<file path="src/rtl/retire_unit_pkg.sv">
// pipTypes: shared types for the commit stage.
//   rob_entry_t    - one reorder-buffer entry as presented at the ROB head window
//   retire_state_t - store-commit state of the retire unit
package pipTypes;

  typedef struct packed {
    logic        dest_reg_valid;
    logic [4:0]  dest_reg;
    logic [31:0] result_lo;
    logic        is_store;
    logic [31:0] store_addr;
    logic [31:0] store_data;
    logic [3:0]  store_be;
  } rob_entry_t;

  typedef enum logic [0:0] {
    RS_RUN,
    RS_STORE_WAIT
  } retire_state_t;

endpackage

</file>
<file path="src/rtl/retire_unit_select.sv">
// retire_select: combinational prefix finder for the ROB head window.
//   slot_data_i/slot_valid_i/slot_kill_i - head window, slot 0 oldest
//   empty_i                              - ROB empty
//   n_o                                  - length of the eligible retire prefix
//   we_mask_o                            - register-file write enables for that prefix,
//                                          older same-dest writes suppressed
module retire_select
  import pipTypes::*;
#(
  parameter int unsigned EXT_COUNT    = 4,
  parameter int unsigned EXTCOUNTLOG2 = $clog2(EXT_COUNT)
) (
  input  rob_entry_t [EXT_COUNT-1:0] slot_data_i,
  input  logic [EXT_COUNT-1:0]       slot_valid_i,
  input  logic [EXT_COUNT-1:0]       slot_kill_i,
  input  logic                       empty_i,
  output logic [EXTCOUNTLOG2:0]      n_o,
  output logic [EXT_COUNT-1:0]       we_mask_o
);

  logic                 stop;
  logic [EXT_COUNT-1:0] in_prefix;
  logic [EXT_COUNT-1:0] we_cand;
  logic                 unused_store_fields;

  // A non-killed store can only retire from slot 0 (via the store handshake),
  // so one found deeper in the window ends the prefix.
  always_comb begin
    stop      = 1'b0;
    n_o       = '0;
    in_prefix = '0;
    for (int i = 0; i < EXT_COUNT; i++) begin
      if (!slot_valid_i[i] || empty_i ||
          ((i > 0) && !slot_kill_i[i] && slot_data_i[i].is_store)) begin
        stop = 1'b1;
      end
      if (!stop) begin
        in_prefix[i] = 1'b1;
        n_o          = n_o + 1'b1;
      end
    end
  end

  // Only the youngest write to a given register in the group survives.
  always_comb begin
    we_cand   = '0;
    we_mask_o = '0;
    for (int j = 0; j < EXT_COUNT; j++) begin
      we_cand[j] = in_prefix[j] && !slot_kill_i[j] && slot_data_i[j].dest_reg_valid &&
                   (slot_data_i[j].dest_reg != 5'd0);
    end
    for (int j = 0; j < EXT_COUNT; j++) begin
      we_mask_o[j] = we_cand[j];
      for (int k = j + 1; k < EXT_COUNT; k++) begin
        if (we_cand[k] && (slot_data_i[k].dest_reg == slot_data_i[j].dest_reg)) begin
          we_mask_o[j] = 1'b0;
        end
      end
    end
  end

  always_comb begin
    unused_store_fields = 1'b0;
    for (int i = 0; i < EXT_COUNT; i++) begin
      unused_store_fields = unused_store_fields ^
                            (^{slot_data_i[i].store_addr, slot_data_i[i].store_data,
                               slot_data_i[i].store_be});
    end
  end

endmodule

</file>
<file path="src/rtl/retire_unit.sv">
// retire_unit: in-order commit stage below the reorder buffer.
//   clock/reset                          - clock, synchronous active-high reset
//   slot_data/slot_valid/slot_kill/empty - ROB head window, slot 0 oldest
//   consume/consume_count                - combinational retire request (count = n-1)
//   rf_we/rf_waddr/rf_wdata              - registered register-file write ports
//   sb_valid/sb_ready/sb_addr/sb_data/sb_be - one-at-a-time store commit handshake
//   retired_total                        - wrapping count of non-killed retirements
// Optional (macro RETIRE_PERF_EN): killed_total, store_stall_cycles counters.
module retire_unit
  import pipTypes::*;
#(
  parameter int unsigned EXT_COUNT    = 4,
  parameter int unsigned EXTCOUNTLOG2 = $clog2(EXT_COUNT)
) (
  input  logic                          clock,
  input  logic                          reset,
  input  rob_entry_t [EXT_COUNT-1:0]    slot_data,
  input  logic [EXT_COUNT-1:0]          slot_valid,
  input  logic [EXT_COUNT-1:0]          slot_kill,
  input  logic                          empty,
  output logic                          consume,
  output logic [EXTCOUNTLOG2-1:0]       consume_count,
  output logic [EXT_COUNT-1:0]          rf_we,
  output logic [EXT_COUNT-1:0][4:0]     rf_waddr,
  output logic [EXT_COUNT-1:0][31:0]    rf_wdata,
  output logic                          sb_valid,
  input  logic                          sb_ready,
  output logic [31:0]                   sb_addr,
  output logic [31:0]                   sb_data,
  output logic [3:0]                    sb_be,
`ifdef RETIRE_PERF_EN
  output logic [31:0]                   killed_total,
  output logic [31:0]                   store_stall_cycles,
`endif
  output logic [31:0]                   retired_total
);

  retire_state_t               state_q, state_d;
  logic [EXTCOUNTLOG2:0]       n_sel, n_m1, live_cnt, killed_cnt;
  logic [EXT_COUNT-1:0]        we_sel;
  logic                        start_store, retire_run, store_done;

  logic [EXT_COUNT-1:0]        rf_we_q, rf_we_d;
  logic [EXT_COUNT-1:0][4:0]   rf_waddr_q, rf_waddr_d;
  logic [EXT_COUNT-1:0][31:0]  rf_wdata_q, rf_wdata_d;
  logic                        sb_valid_q, sb_valid_d;
  logic [31:0]                 sb_addr_q, sb_addr_d, sb_data_q, sb_data_d;
  logic [3:0]                  sb_be_q, sb_be_d;
  logic [31:0]                 retired_total_q, retired_total_d;

  retire_select #(
    .EXT_COUNT    (EXT_COUNT),
    .EXTCOUNTLOG2 (EXTCOUNTLOG2)
  ) u_select (
    .slot_data_i  (slot_data),
    .slot_valid_i (slot_valid),
    .slot_kill_i  (slot_kill),
    .empty_i      (empty),
    .n_o          (n_sel),
    .we_mask_o    (we_sel)
  );

  assign start_store = !empty && slot_valid[0] && !slot_kill[0] && slot_data[0].is_store;
  assign n_m1        = n_sel - 1'b1;

  // FSM next state and retire decision.
  always_comb begin
    state_d       = state_q;
    consume       = 1'b0;
    consume_count = '0;
    retire_run    = 1'b0;
    store_done    = 1'b0;
    if (!reset) begin
      unique case (state_q)
        RS_RUN: begin
          if (start_store) begin
            state_d = RS_STORE_WAIT;
          end else if (n_sel != '0) begin
            consume       = 1'b1;
            consume_count = n_m1[EXTCOUNTLOG2-1:0];
            retire_run    = 1'b1;
          end
        end
        RS_STORE_WAIT: begin
          if (sb_ready) begin
            consume    = 1'b1;
            store_done = 1'b1;
            state_d    = RS_RUN;
          end
        end
        default: state_d = RS_RUN;
      endcase
    end
  end

  // Per-group tallies over the retiring prefix.
  always_comb begin
    live_cnt   = '0;
    killed_cnt = '0;
    for (int i = 0; i < EXT_COUNT; i++) begin
      if ((EXTCOUNTLOG2+1)'(i) < n_sel) begin
        if (slot_kill[i]) killed_cnt = killed_cnt + 1'b1;
        else              live_cnt   = live_cnt + 1'b1;
      end
    end
  end

  always_comb begin
    rf_we_d    = retire_run ? we_sel : '0;
    rf_waddr_d = rf_waddr_q;
    rf_wdata_d = rf_wdata_q;
    for (int i = 0; i < EXT_COUNT; i++) begin
      if (retire_run && ((EXTCOUNTLOG2+1)'(i) < n_sel)) begin
        rf_waddr_d[i] = slot_data[i].dest_reg;
        rf_wdata_d[i] = slot_data[i].result_lo;
      end
    end

    sb_valid_d = sb_valid_q;
    sb_addr_d  = sb_addr_q;
    sb_data_d  = sb_data_q;
    sb_be_d    = sb_be_q;
    if (state_q == RS_RUN && start_store && !reset) begin
      sb_valid_d = 1'b1;
      sb_addr_d  = slot_data[0].store_addr;
      sb_data_d  = slot_data[0].store_data;
      sb_be_d    = slot_data[0].store_be;
    end else if (store_done) begin
      sb_valid_d = 1'b0;
    end

    retired_total_d = retired_total_q;
    if (retire_run)      retired_total_d = retired_total_q + 32'(live_cnt);
    else if (store_done) retired_total_d = retired_total_q + 32'd1;
  end

  always_ff @(posedge clock) begin
    if (reset) begin
      state_q         <= RS_RUN;
      rf_we_q         <= '0;
      rf_waddr_q      <= '0;
      rf_wdata_q      <= '0;
      sb_valid_q      <= 1'b0;
      sb_addr_q       <= '0;
      sb_data_q       <= '0;
      sb_be_q         <= '0;
      retired_total_q <= '0;
    end else begin
      state_q         <= state_d;
      rf_we_q         <= rf_we_d;
      rf_waddr_q      <= rf_waddr_d;
      rf_wdata_q      <= rf_wdata_d;
      sb_valid_q      <= sb_valid_d;
      sb_addr_q       <= sb_addr_d;
      sb_data_q       <= sb_data_d;
      sb_be_q         <= sb_be_d;
      retired_total_q <= retired_total_d;
    end
  end

  assign rf_we         = rf_we_q;
  assign rf_waddr      = rf_waddr_q;
  assign rf_wdata      = rf_wdata_q;
  assign sb_valid      = sb_valid_q;
  assign sb_addr       = sb_addr_q;
  assign sb_data       = sb_data_q;
  assign sb_be         = sb_be_q;
  assign retired_total = retired_total_q;

`ifdef RETIRE_PERF_EN
  logic [31:0] killed_total_q, killed_total_d;
  logic [31:0] store_stall_q, store_stall_d;

  always_comb begin
    killed_total_d = retire_run ? killed_total_q + 32'(killed_cnt) : killed_total_q;
    store_stall_d  = (state_q == RS_STORE_WAIT && !sb_ready) ? store_stall_q + 32'd1
                                                             : store_stall_q;
  end

  always_ff @(posedge clock) begin
    if (reset) begin
      killed_total_q <= '0;
      store_stall_q  <= '0;
    end else begin
      killed_total_q <= killed_total_d;
      store_stall_q  <= store_stall_d;
    end
  end

  assign killed_total       = killed_total_q;
  assign store_stall_cycles = store_stall_q;
`else
  logic unused_killed_cnt;
  assign unused_killed_cnt = ^killed_cnt;
`endif

endmodule
</file>
<file path="config.mk">
export PLATFORM = asap7
export DESIGN_NAME = retire_unit
export DESIGN_NICKNAME = d
export VERILOG_FILES = /design/src/rtl/retire_unit_pkg.sv /design/src/rtl/retire_unit_select.sv /design/src/rtl/retire_unit.sv
export SDC_FILE = /design/constraint.sdc
export NUM_CORES = 1
export LEC_CHECK = 0
export BUFFER_PORTS_ARGS = -buffer_cell BUFx2_ASAP7_75t_R
export CORE_AREA = 1 1 22.5 22.7
export CORNER = TC
export DETAILED_ROUTE_END_ITERATION = 10
export DIE_AREA = 0 0 23.5 23.7
export PLACE_DENSITY = 0.71
export SLEW_MARGIN = 20
export SYNTH_ARGS = -nofsm -noshare
export SYNTH_HDL_FRONTEND = slang
export SYNTH_SLANG_ARGS = --single-unit
</file>
<file path="constraint.sdc">
# times in ps, capacitances in fF
create_clock -name clock -period 783 [get_ports clock]
set_input_delay 156.6 -clock clock [delete_from_list [all_inputs] [get_ports clock]]
set_output_delay 156.6 -clock clock [all_outputs]
set_load 2 [all_outputs]
</file>
==> summary.log, run 1 <==
qor: min_path.min-delay-start retired_total[10]
qor: yosys.post_synthesis_compound_gate_area_fraction 0.259
qor: setup_path.worst-endpoint-required 626 ps
qor: grt.first_global_vias 12500
qor: setup_path.reg2reg_end retired_total[9]
qor: route.wire_per_inst 2.52 um
qor: finish.areaGrowthSynthToFinish 26.4%
qor: sta.max_transition_margin 0.349
qor: clock_network.clock_tree_from_tritoncts built
qor: status.outcome finished, final reports clean
qor: sta.setup_viol 0
qor: route.drc 0
qor: grt.busiest_layer M2
qor: sta.clock_tree_skew_after_final_layout 7.19 ps
qor: clock_network.postCtsHoldBufs 0
qor: route.route.detailed.vias_per_inst 7.10
qor: sta.totalNegativeSetupSlack 0 ps
qor: grt.maximum_number_of_pins_on_one_net_before_global_route_repair 149
qor: clock_network.numCtsBuffers 16
qor: sta.timing.final.hold_violations 0
qor: floorplan.start_util 0.354
qor: floorplan.num_rows 80
qor: floorplan.floorplan.die.width 23.5 um
qor: floorplan.vertical_die_dimension 23.7 um
qor: clock_network.htree_num_levels 1
qor: sta.setup_repair_after_global_routing_missed_its_margin no
qor: route.final_antenna_net_count 0
qor: yosys.synth_seq_area_share 0.452
qor: setup_path.reg2reg_setup_slack 324 ps
qor: route.route.vias.total 13400
qor: sta.final_max_slew_viol_count 0
qor: yosys.synthXorXnorAreaFrac 0.0343
qor: clock_network.clk_latency 85 ps
qor: setup_path.worstPathMaxFanout 12
qor: sta.post-route-min-period 544 ps
qor: run.drv_cap 0
qor: yosys.netlist_instances 1293
qor: sta.whs 65.1 ps
qor: grt.groute.layer.m4.usage 0.0827
qor: finish.final.fill_count 2282
qor: grt.grt_first_pass_wirelength 7.06 mm
qor: floorplan.top_level_ports 696
qor: grt.grt.m3_usage 0.165
qor: grt.total_overflow_reported_by_the_global_router 0
qor: sta.max_freq 1840 MHz
qor: floorplan.floorplan.core_area 463 sq um
qor: setup_path.cp_data_arrival_time 388 ps
qor: yosys.number_of_distinct_standard_cells_referenced_by_the_synthesized_netlist 35
qor: setup_path.timing.setup.critical_path_class input pin to output port
qor: setup_path.r2r-start state_q
qor: placed_design.i_o_buffers 491
qor: yosys.synth.area.top_cells DFFHQNx1_ASAP7_75t_R, OA211x2_ASAP7_75t_R, AO21x1_ASAP7_75t_R
qor: finish.antenna_diode_count 0
qor: yosys.cell_area_after_synthesis 164 sq um
qor: yosys.postSynthNetCount 1734
qor: floorplan.die_area 557 sq um
qor: sta.worstMarginPinSlew 208 ps
qor: route.detailedRoute.firstIterationViolations 328
qor: yosys.synth_top_area_cell DFFHQNx1_ASAP7_75t_R
qor: yosys.synth.top_cell.area_share 0.452
qor: route.drt-m2-wl 1.73 mm
qor: clock_network.clkTransAtPathRegs 16 ps
qor: yosys.synth-warning-count 1
qor: power.p_per_area 3830 nW/um^2
qor: yosys.yosys_most_used_dff DFFHQNx1_ASAP7_75t_R
qor: finish.final_net_count 2166
qor: clock_network.cts_max_path_buffers 3
qor: placed_design.place.detailed.hpwl 3.60 mm
qor: min_path.worstHoldPathType register to register
qor: route.drtPass1Iterations 4
qor: power.vdd.ir_drop.worst 2550 uV
qor: finish.final_layout_size_suffix_gt1_frac 0.466
qor: yosys.synth_area_per_cell 0.127 sq um
qor: clock_network.cts.repair_timing.setup_buffer_count 0
qor: clock_network.cts-root-buf BUFx8_ASAP7_75t_R
qor: yosys.synth_comb_area_leader compound AO/OA/AOI/OAI gates
qor: yosys.yosys_register_bits 254
qor: yosys.yosys.area_share.adder 0.00125
qor: clock_network.cts_repair_resize_count 0
qor: yosys.synthArstFlopShare 0
qor: power.cellLeakagePower 0.211 uW
qor: min_path.holdPathEnd retired_total[10]
qor: grt.grtUsageTotal 0.0984
qor: route.route.m4.wl 932 um
qor: setup_path.end_kind output port
qor: setup_path.worst_setup_path_start_kind input pin
qor: grt.use_m2 0.217
qor: min_path.hold-path-cell-count 1
qor: placed_design.replace_congestion 0.585
qor: yosys.yosys.area_share.simple 0.138
qor: route.m3RoutedLength 1.86 mm
qor: route.routed_wirelength 4.77 mm
qor: sta.layout_worst_path_cycle_share 0.695
qor: setup_path.worst-r2r-cell-count 8
qor: clock_network.clock_sinks 254
[kinds of logic (layout without fill, tap and decap cells)]
group,after synthesis,count (layout)
compound gates,397,397
buf+inv,363,805
flops,254,254
simple gates,243,243
xor+xnor,35,35
fa+ha+maj,1,1
[report_power, final]
part | switching (uW) | internal [uW]
Combinational | 42.5 | 46.1
Sequential | 4.08 | 397
Clock | 139 | 163
Total | 185 | 606
[flip-flops by register name, summed over array words and instances (netlist names)]
signal / cells
sb_data: 32
rf_waddr: 20
sb_valid: 1
retired_total: 32
rf_wdata: 128
state_q: 1
rf_we: 4
sb_be: 4
sb_addr: 32
[cell usage in the layout, fill, tap and decap left out, types with 10 or more instances in the layout]
cell | Yosys | final
OA21x2_ASAP7_75t_R | 18 | 18
OR4x1_ASAP7_75t_R | 12 | 12
OR3x1_ASAP7_75t_R | 19 | 19
INVx1_ASAP7_75t_R | 265 | 264
XNOR2x2_ASAP7_75t_R | 20 | 20
OR5x1_ASAP7_75t_R | 12 | 12
AO21x1_ASAP7_75t_R | 159 | 159
AND3x1_ASAP7_75t_R | 65 | 65
NOR2x1_ASAP7_75t_R | 16 | 16
BUFx2_ASAP7_75t_R | 87 | 495
NAND2x1_ASAP7_75t_R | 81 | 81
OAI21x1_ASAP7_75t_R | 10 | 10
DFFHQNx1_ASAP7_75t_R | 254 | 254
BUFx16f_ASAP7_75t_R | 0 | 14
XOR2x2_ASAP7_75t_R | 15 | 15
OA211x2_ASAP7_75t_R | 191 | 191
[area by class of cell]
class | count | area [sq um] | area share
inverter | 270 | 11.9 | 0.0577
multi-input combinational | 676 | 70.8 | 0.342
sequential | 254 | 74.1 | 0.358
clock inverter | 2 | 0.248 | 0.00120
clock buffer | 26 | 6.15 | 0.0297
timing repair buffer | 507 | 39.1 | 0.189
tap | 160 | 4.67 | 0.0225
[how the worst max path moves through the flow]
| stage | from | endpoint | depth (start not counted) |
|---|---|---|---|
| 5_1_grt | reset | consume_count[1] | 6 |
| 2_1_floorplan | slot_kill[0] | consume_count[0] | 7 |
| 3_3_place_gp | reset | retired_total[9] | 9 |
| 4_1_cts | reset | consume_count[1] | 6 |
| 3_5_place_dp | reset | retired_total[9] | 9 |
| 6_report | reset | consume_count[1] | 6 |
[cell usage after synthesis (all sizes together) (8+ instances only)]
master	n
NAND2	82
OR5	12
AO21	159
AOI21	8
AND5	8
OR4	12
AND3	65
INV	270
OAI21	10
BUF	93
OA21	18
OR3	20
OR2	9
XNOR2	20
NOR2	16
XOR2	15
OA211	191
DFFHQN	254
[metrics by stage]
| step | total power [uW] | cells | cell area (sq um) | utilization | setup slack, ps |
|---|---|---|---|---|---|
| global placement | 500 | 1859 | 198 | 0.428 | 170 |
| detailed placement | 501 | 1859 | 198 | 0.428 | 166 |
| global route | 810 | 1895 | 207 | 0.447 | 223 |
| floorplan | 464 | 1293 | 164 | - | 265 |
| finish | 792 | 1895 | 207 | 0.447 | 239 |
| CTS | 795 | 1887 | 205 | 0.442 | 235 |
[routing by layer]
metal	vias to the layer above	part of all wire
M1	5177	-
M2	6972	0.36
M3	1059	0.39
M4	234	0.20
M5	4	0.052
M6	0	0.00021
M7	-	0
[worst max-delay path, cell delays in order]
cell and delay (ps):
BUFx2_ASAP7_75t_R 42, AO21x1_ASAP7_75t_R 33, NOR3x1_ASAP7_75t_R 40, NAND2x1_ASAP7_75t_R 34, INVx1_ASAP7_75t_R 40, BUFx2_ASAP7_75t_R 36
No activity file was read; power rests on OpenSTA's default activity.
==> run 2: changes to the inputs <==
--- a/config.mk
+++ b/config.mk
@@ -6,11 +6,11 @@
 export NUM_CORES = 1
 export LEC_CHECK = 0
 export BUFFER_PORTS_ARGS = -buffer_cell BUFx2_ASAP7_75t_R
-export CORE_AREA = 1 1 22.5 22.7
+export CORE_AREA = 1 1 22.7 22.9
 export CORNER = TC
 export DETAILED_ROUTE_END_ITERATION = 10
-export DIE_AREA = 0 0 23.5 23.7
-export PLACE_DENSITY = 0.71
+export DIE_AREA = 0 0 23.7 23.9
+export PLACE_DENSITY = 0.72
 export SLEW_MARGIN = 20
 export SYNTH_ARGS = -nofsm -noshare
 export SYNTH_HDL_FRONTEND = slang
==> constraint.sdc (replaced) <==
# times in ps, capacitances in fF
create_clock -name clock -period 500 [get_ports clock]
set_input_delay 100 -clock clock [delete_from_list [all_inputs] [get_ports clock]]
set_output_delay 100 -clock clock [all_outputs]
set_load 2 [all_outputs]
==> run 2 against run 1 <==
Register-to-register slack lost 200 ps. Global-route usage about the same. Critical path depth grew 2. Cell count rose by 0.74%. Sequential power increased by 57%. Die area up 1.7%. Worst hold slack got worse by 31 ps. Combinational power grew 54%. Non-clock buffer count rose by 15. Highest routed layer is now M7.
==> summary.log, run 2 (synthesis results as in run 1) <==
qor: clock_network.htree_num_levels 1 [unchanged]
qor: sta.post-route-min-period 469 ps
qor: run.drv_cap 0 [unchanged]
qor: setup_path.cp_data_arrival_time 369 ps [-19 ps]
qor: clock_network.numCtsBuffers 16 [unchanged]
qor: power.switchingPower 294 uW [+59%]
qor: floorplan.die_area 566 sq um [+1.7%]
qor: power.p_comb_frac 0.109 [-0.003]
qor: sta.layout_worst_path_cycle_share 0.937
qor: power.internal-power 964 uW [+59%]
qor: sta.clock_tree_skew_after_final_layout 7.98 ps [+0.794 ps]
qor: setup_path.worst-endpoint-required 400 ps [-226 ps]
qor: power.p_per_area 6070 nW/um^2 [+59%]
qor: route.drc 0 [unchanged]
qor: placed_design.i_o_buffers 491 [unchanged]
qor: finish.antenna_diode_count 0 [unchanged]
qor: floorplan.num_rows 80 [unchanged]
qor: sta.timing.final.hold_violations 0 [unchanged]
qor: route.routed_wirelength 4.82 mm [+1.0%]
qor: setup_path.timing.critical_path.cells BUFx2 > INVx1 > NAND2x1 > AND3x1 > BUFx3 > NAND2x1 > INVx1 > BUFx2
qor: grt.first_global_vias 12400 [-0.89%]
qor: clock_network.cts-root-buf BUFx8_ASAP7_75t_R
qor: route.route.m4.wl 1.02 mm [+8.9%]
qor: route.m3RoutedLength 1.86 mm [about the same]
qor: finish.final_net_count 2181 [+0.69%]
qor: floorplan.floorplan.core_area 468 sq um [+1.0%]
qor: route.drt-m2-wl 1.66 mm [-4.0%]
qor: sta.setup_repair_after_global_routing_missed_its_margin no
qor: finish.final_common_cell BUFx2_ASAP7_75t_R
qor: grt.maximum_number_of_pins_on_one_net_before_global_route_repair 76 [-49%]
qor: setup_path.worst_path_max_delay_cell BUFx3_ASAP7_75t_R
qor: floorplan.vertical_die_dimension 23.9 um [+0.84%]
qor: finish.areaGrowthSynthToFinish 26.5%
qor: floorplan.start_util 0.350 [-0.00353]
qor: clock_network.cts.repair_timing.setup_buffer_count 0 [unchanged]
qor: placed_design.replace_congestion 0.583 [-0.39%]
qor: status.outcome finished, final reports clean
qor: power.power.share.switching 0.234 [-0.000494]
qor: setup_path.critPathBufInv 5 [+2]
qor: route.route.vias.total 13400 [-0.015%]
qor: clock_network.clock_tree_from_tritoncts built
qor: min_path.worstHoldPathType input pin to register
qor: clock_network.cts_max_path_buffers 3 [unchanged]
qor: route.detailedRoute.firstIterationViolations 310 [-5.5%]
qor: finish.largest_register_ffs 128 [unchanged]
qor: floorplan.top_level_ports 696 [unchanged]
qor: power.cellLeakagePower 0.210 uW [-0.49%]
qor: grt.grt_first_pass_wirelength 7.09 mm [+0.43%]
qor: setup_path.worst_path_dominant_cell_family buffers and inverters
qor: route.route.detailed.vias_per_inst 7.04 [-0.75%]
qor: setup_path.end_kind output port
qor: clock_network.clock_sinks 254 [unchanged]
qor: finish.mostFrequentLayoutCells BUFx2_ASAP7_75t_R, INVx1_ASAP7_75t_R, DFFHQNx1_ASAP7_75t_R
qor: power.share_seq_of_total_power 0.499 [-0.008]
qor: power.vdd.ir_drop.worst 4430 uV [+74%]
qor: sta.max_transition_margin 0.318 [-0.0312]
qor: setup_path.worstPathMaxFanout 41 [+29]
qor: finish.final_layout_size_suffix_gt1_frac 0.470 [+0.00428]
qor: setup_path.worst_setup_path_start_kind input pin
qor: sta.final_max_slew_viol_count 0 [unchanged]
qor: clock_network.postCtsHoldBufs 0 [unchanged]
qor: finish.finish.cell_count_without_fillers 1909 [+0.74%]
qor: route.wire_per_inst 2.52 um [+0.27%]
qor: route.drtPass1Iterations 6 [+2]
qor: clock_network.cts_repair_resize_count 0 [unchanged]
qor: placed_design.place.detailed.hpwl 3.72 mm [+3.4%]
qor: grt.grtUsageTotal 0.0982 [-0.000172]
qor: setup_path.timing.setup.critical_path_class input pin to output port
qor: sta.max_freq 2130 MHz
qor: clock_network.clkTransAtPathRegs 17 ps [about the same]
qor: placed_design.place.detailed.instances 1882 [+1.2%]
qor: sta.whs 34.3 ps [-30.9 ps]
qor: power.pwr-share-clk 0.392 [+0.011]
qor: clock_network.clk_latency 85 ps [about the same]
qor: floorplan.floorplan.die.width 23.7 um [+0.85%]
qor: sta.worstMarginPinSlew 218 ps [+9.97 ps]
qor: sta.totalNegativeSetupSlack 0 ps [unchanged]
qor: route.final_antenna_net_count 0 [unchanged]
qor: sta.setup_viol 0 [unchanged]
qor: setup_path.worst_path_largest_cell_delay 57 ps [+15 ps]
qor: grt.total_overflow_reported_by_the_global_router 0 [unchanged]
[run 2: power groups by stage]
stage	clock network (uW)	registers [uW]	logic (uW)
after global routing	515	627	144
after CTS	499	629	138
after floorplan	0	648	78.9
final	493	628	137
after global placement	0	648	136
after detailed placement	0	648	137
[run 2: per-stage QoR]
step,area (sq um),util,worst slack (ps),power (uW)
after floorplan,164,-,72.5,727
after global placement,200,0.428,15.2,784
after detailed placement,200,0.428,14.0,786
after CTS,207,0.443,19.3,1270
after global routing,207,0.443,15.5,1290
final,207,0.443,31.4,1260
[run 2: final cells by class]
class                      instances  area [sq um]
tap                              160          4.67
sequential                       254          74.1
timing repair buffer             522          38.8
clock buffer                      25          6.44
multi-input combinational        676          70.8
clock inverter                     2         0.452
inverter                         270          11.9
fill                            2255           261
[run 2: final timing paths]
kind,startpoint,to,slack [ps],depth (start not counted)
min reg2reg,retired_total[10],retired_total[10],64,1
max reg2reg,state_q,retired_total[14],124,10
max,slot_kill[2],consume_count[1],31,8
min,slot_data[75],rf_wdata[6],34,2
[run 2: per-layer routing]
layer | GRT usage | up-vias | part of all wire
M5 | 0.0292 | 2 | 0.057
M1 | - | 5206 | -
M2 | 0.215 | 6908 | 0.34
M4 | 0.0824 | 254 | 0.21
M3 | 0.163 | 1072 | 0.39
M7 | 0 | - | 0.00083
M6 | 0 | 2 | 0
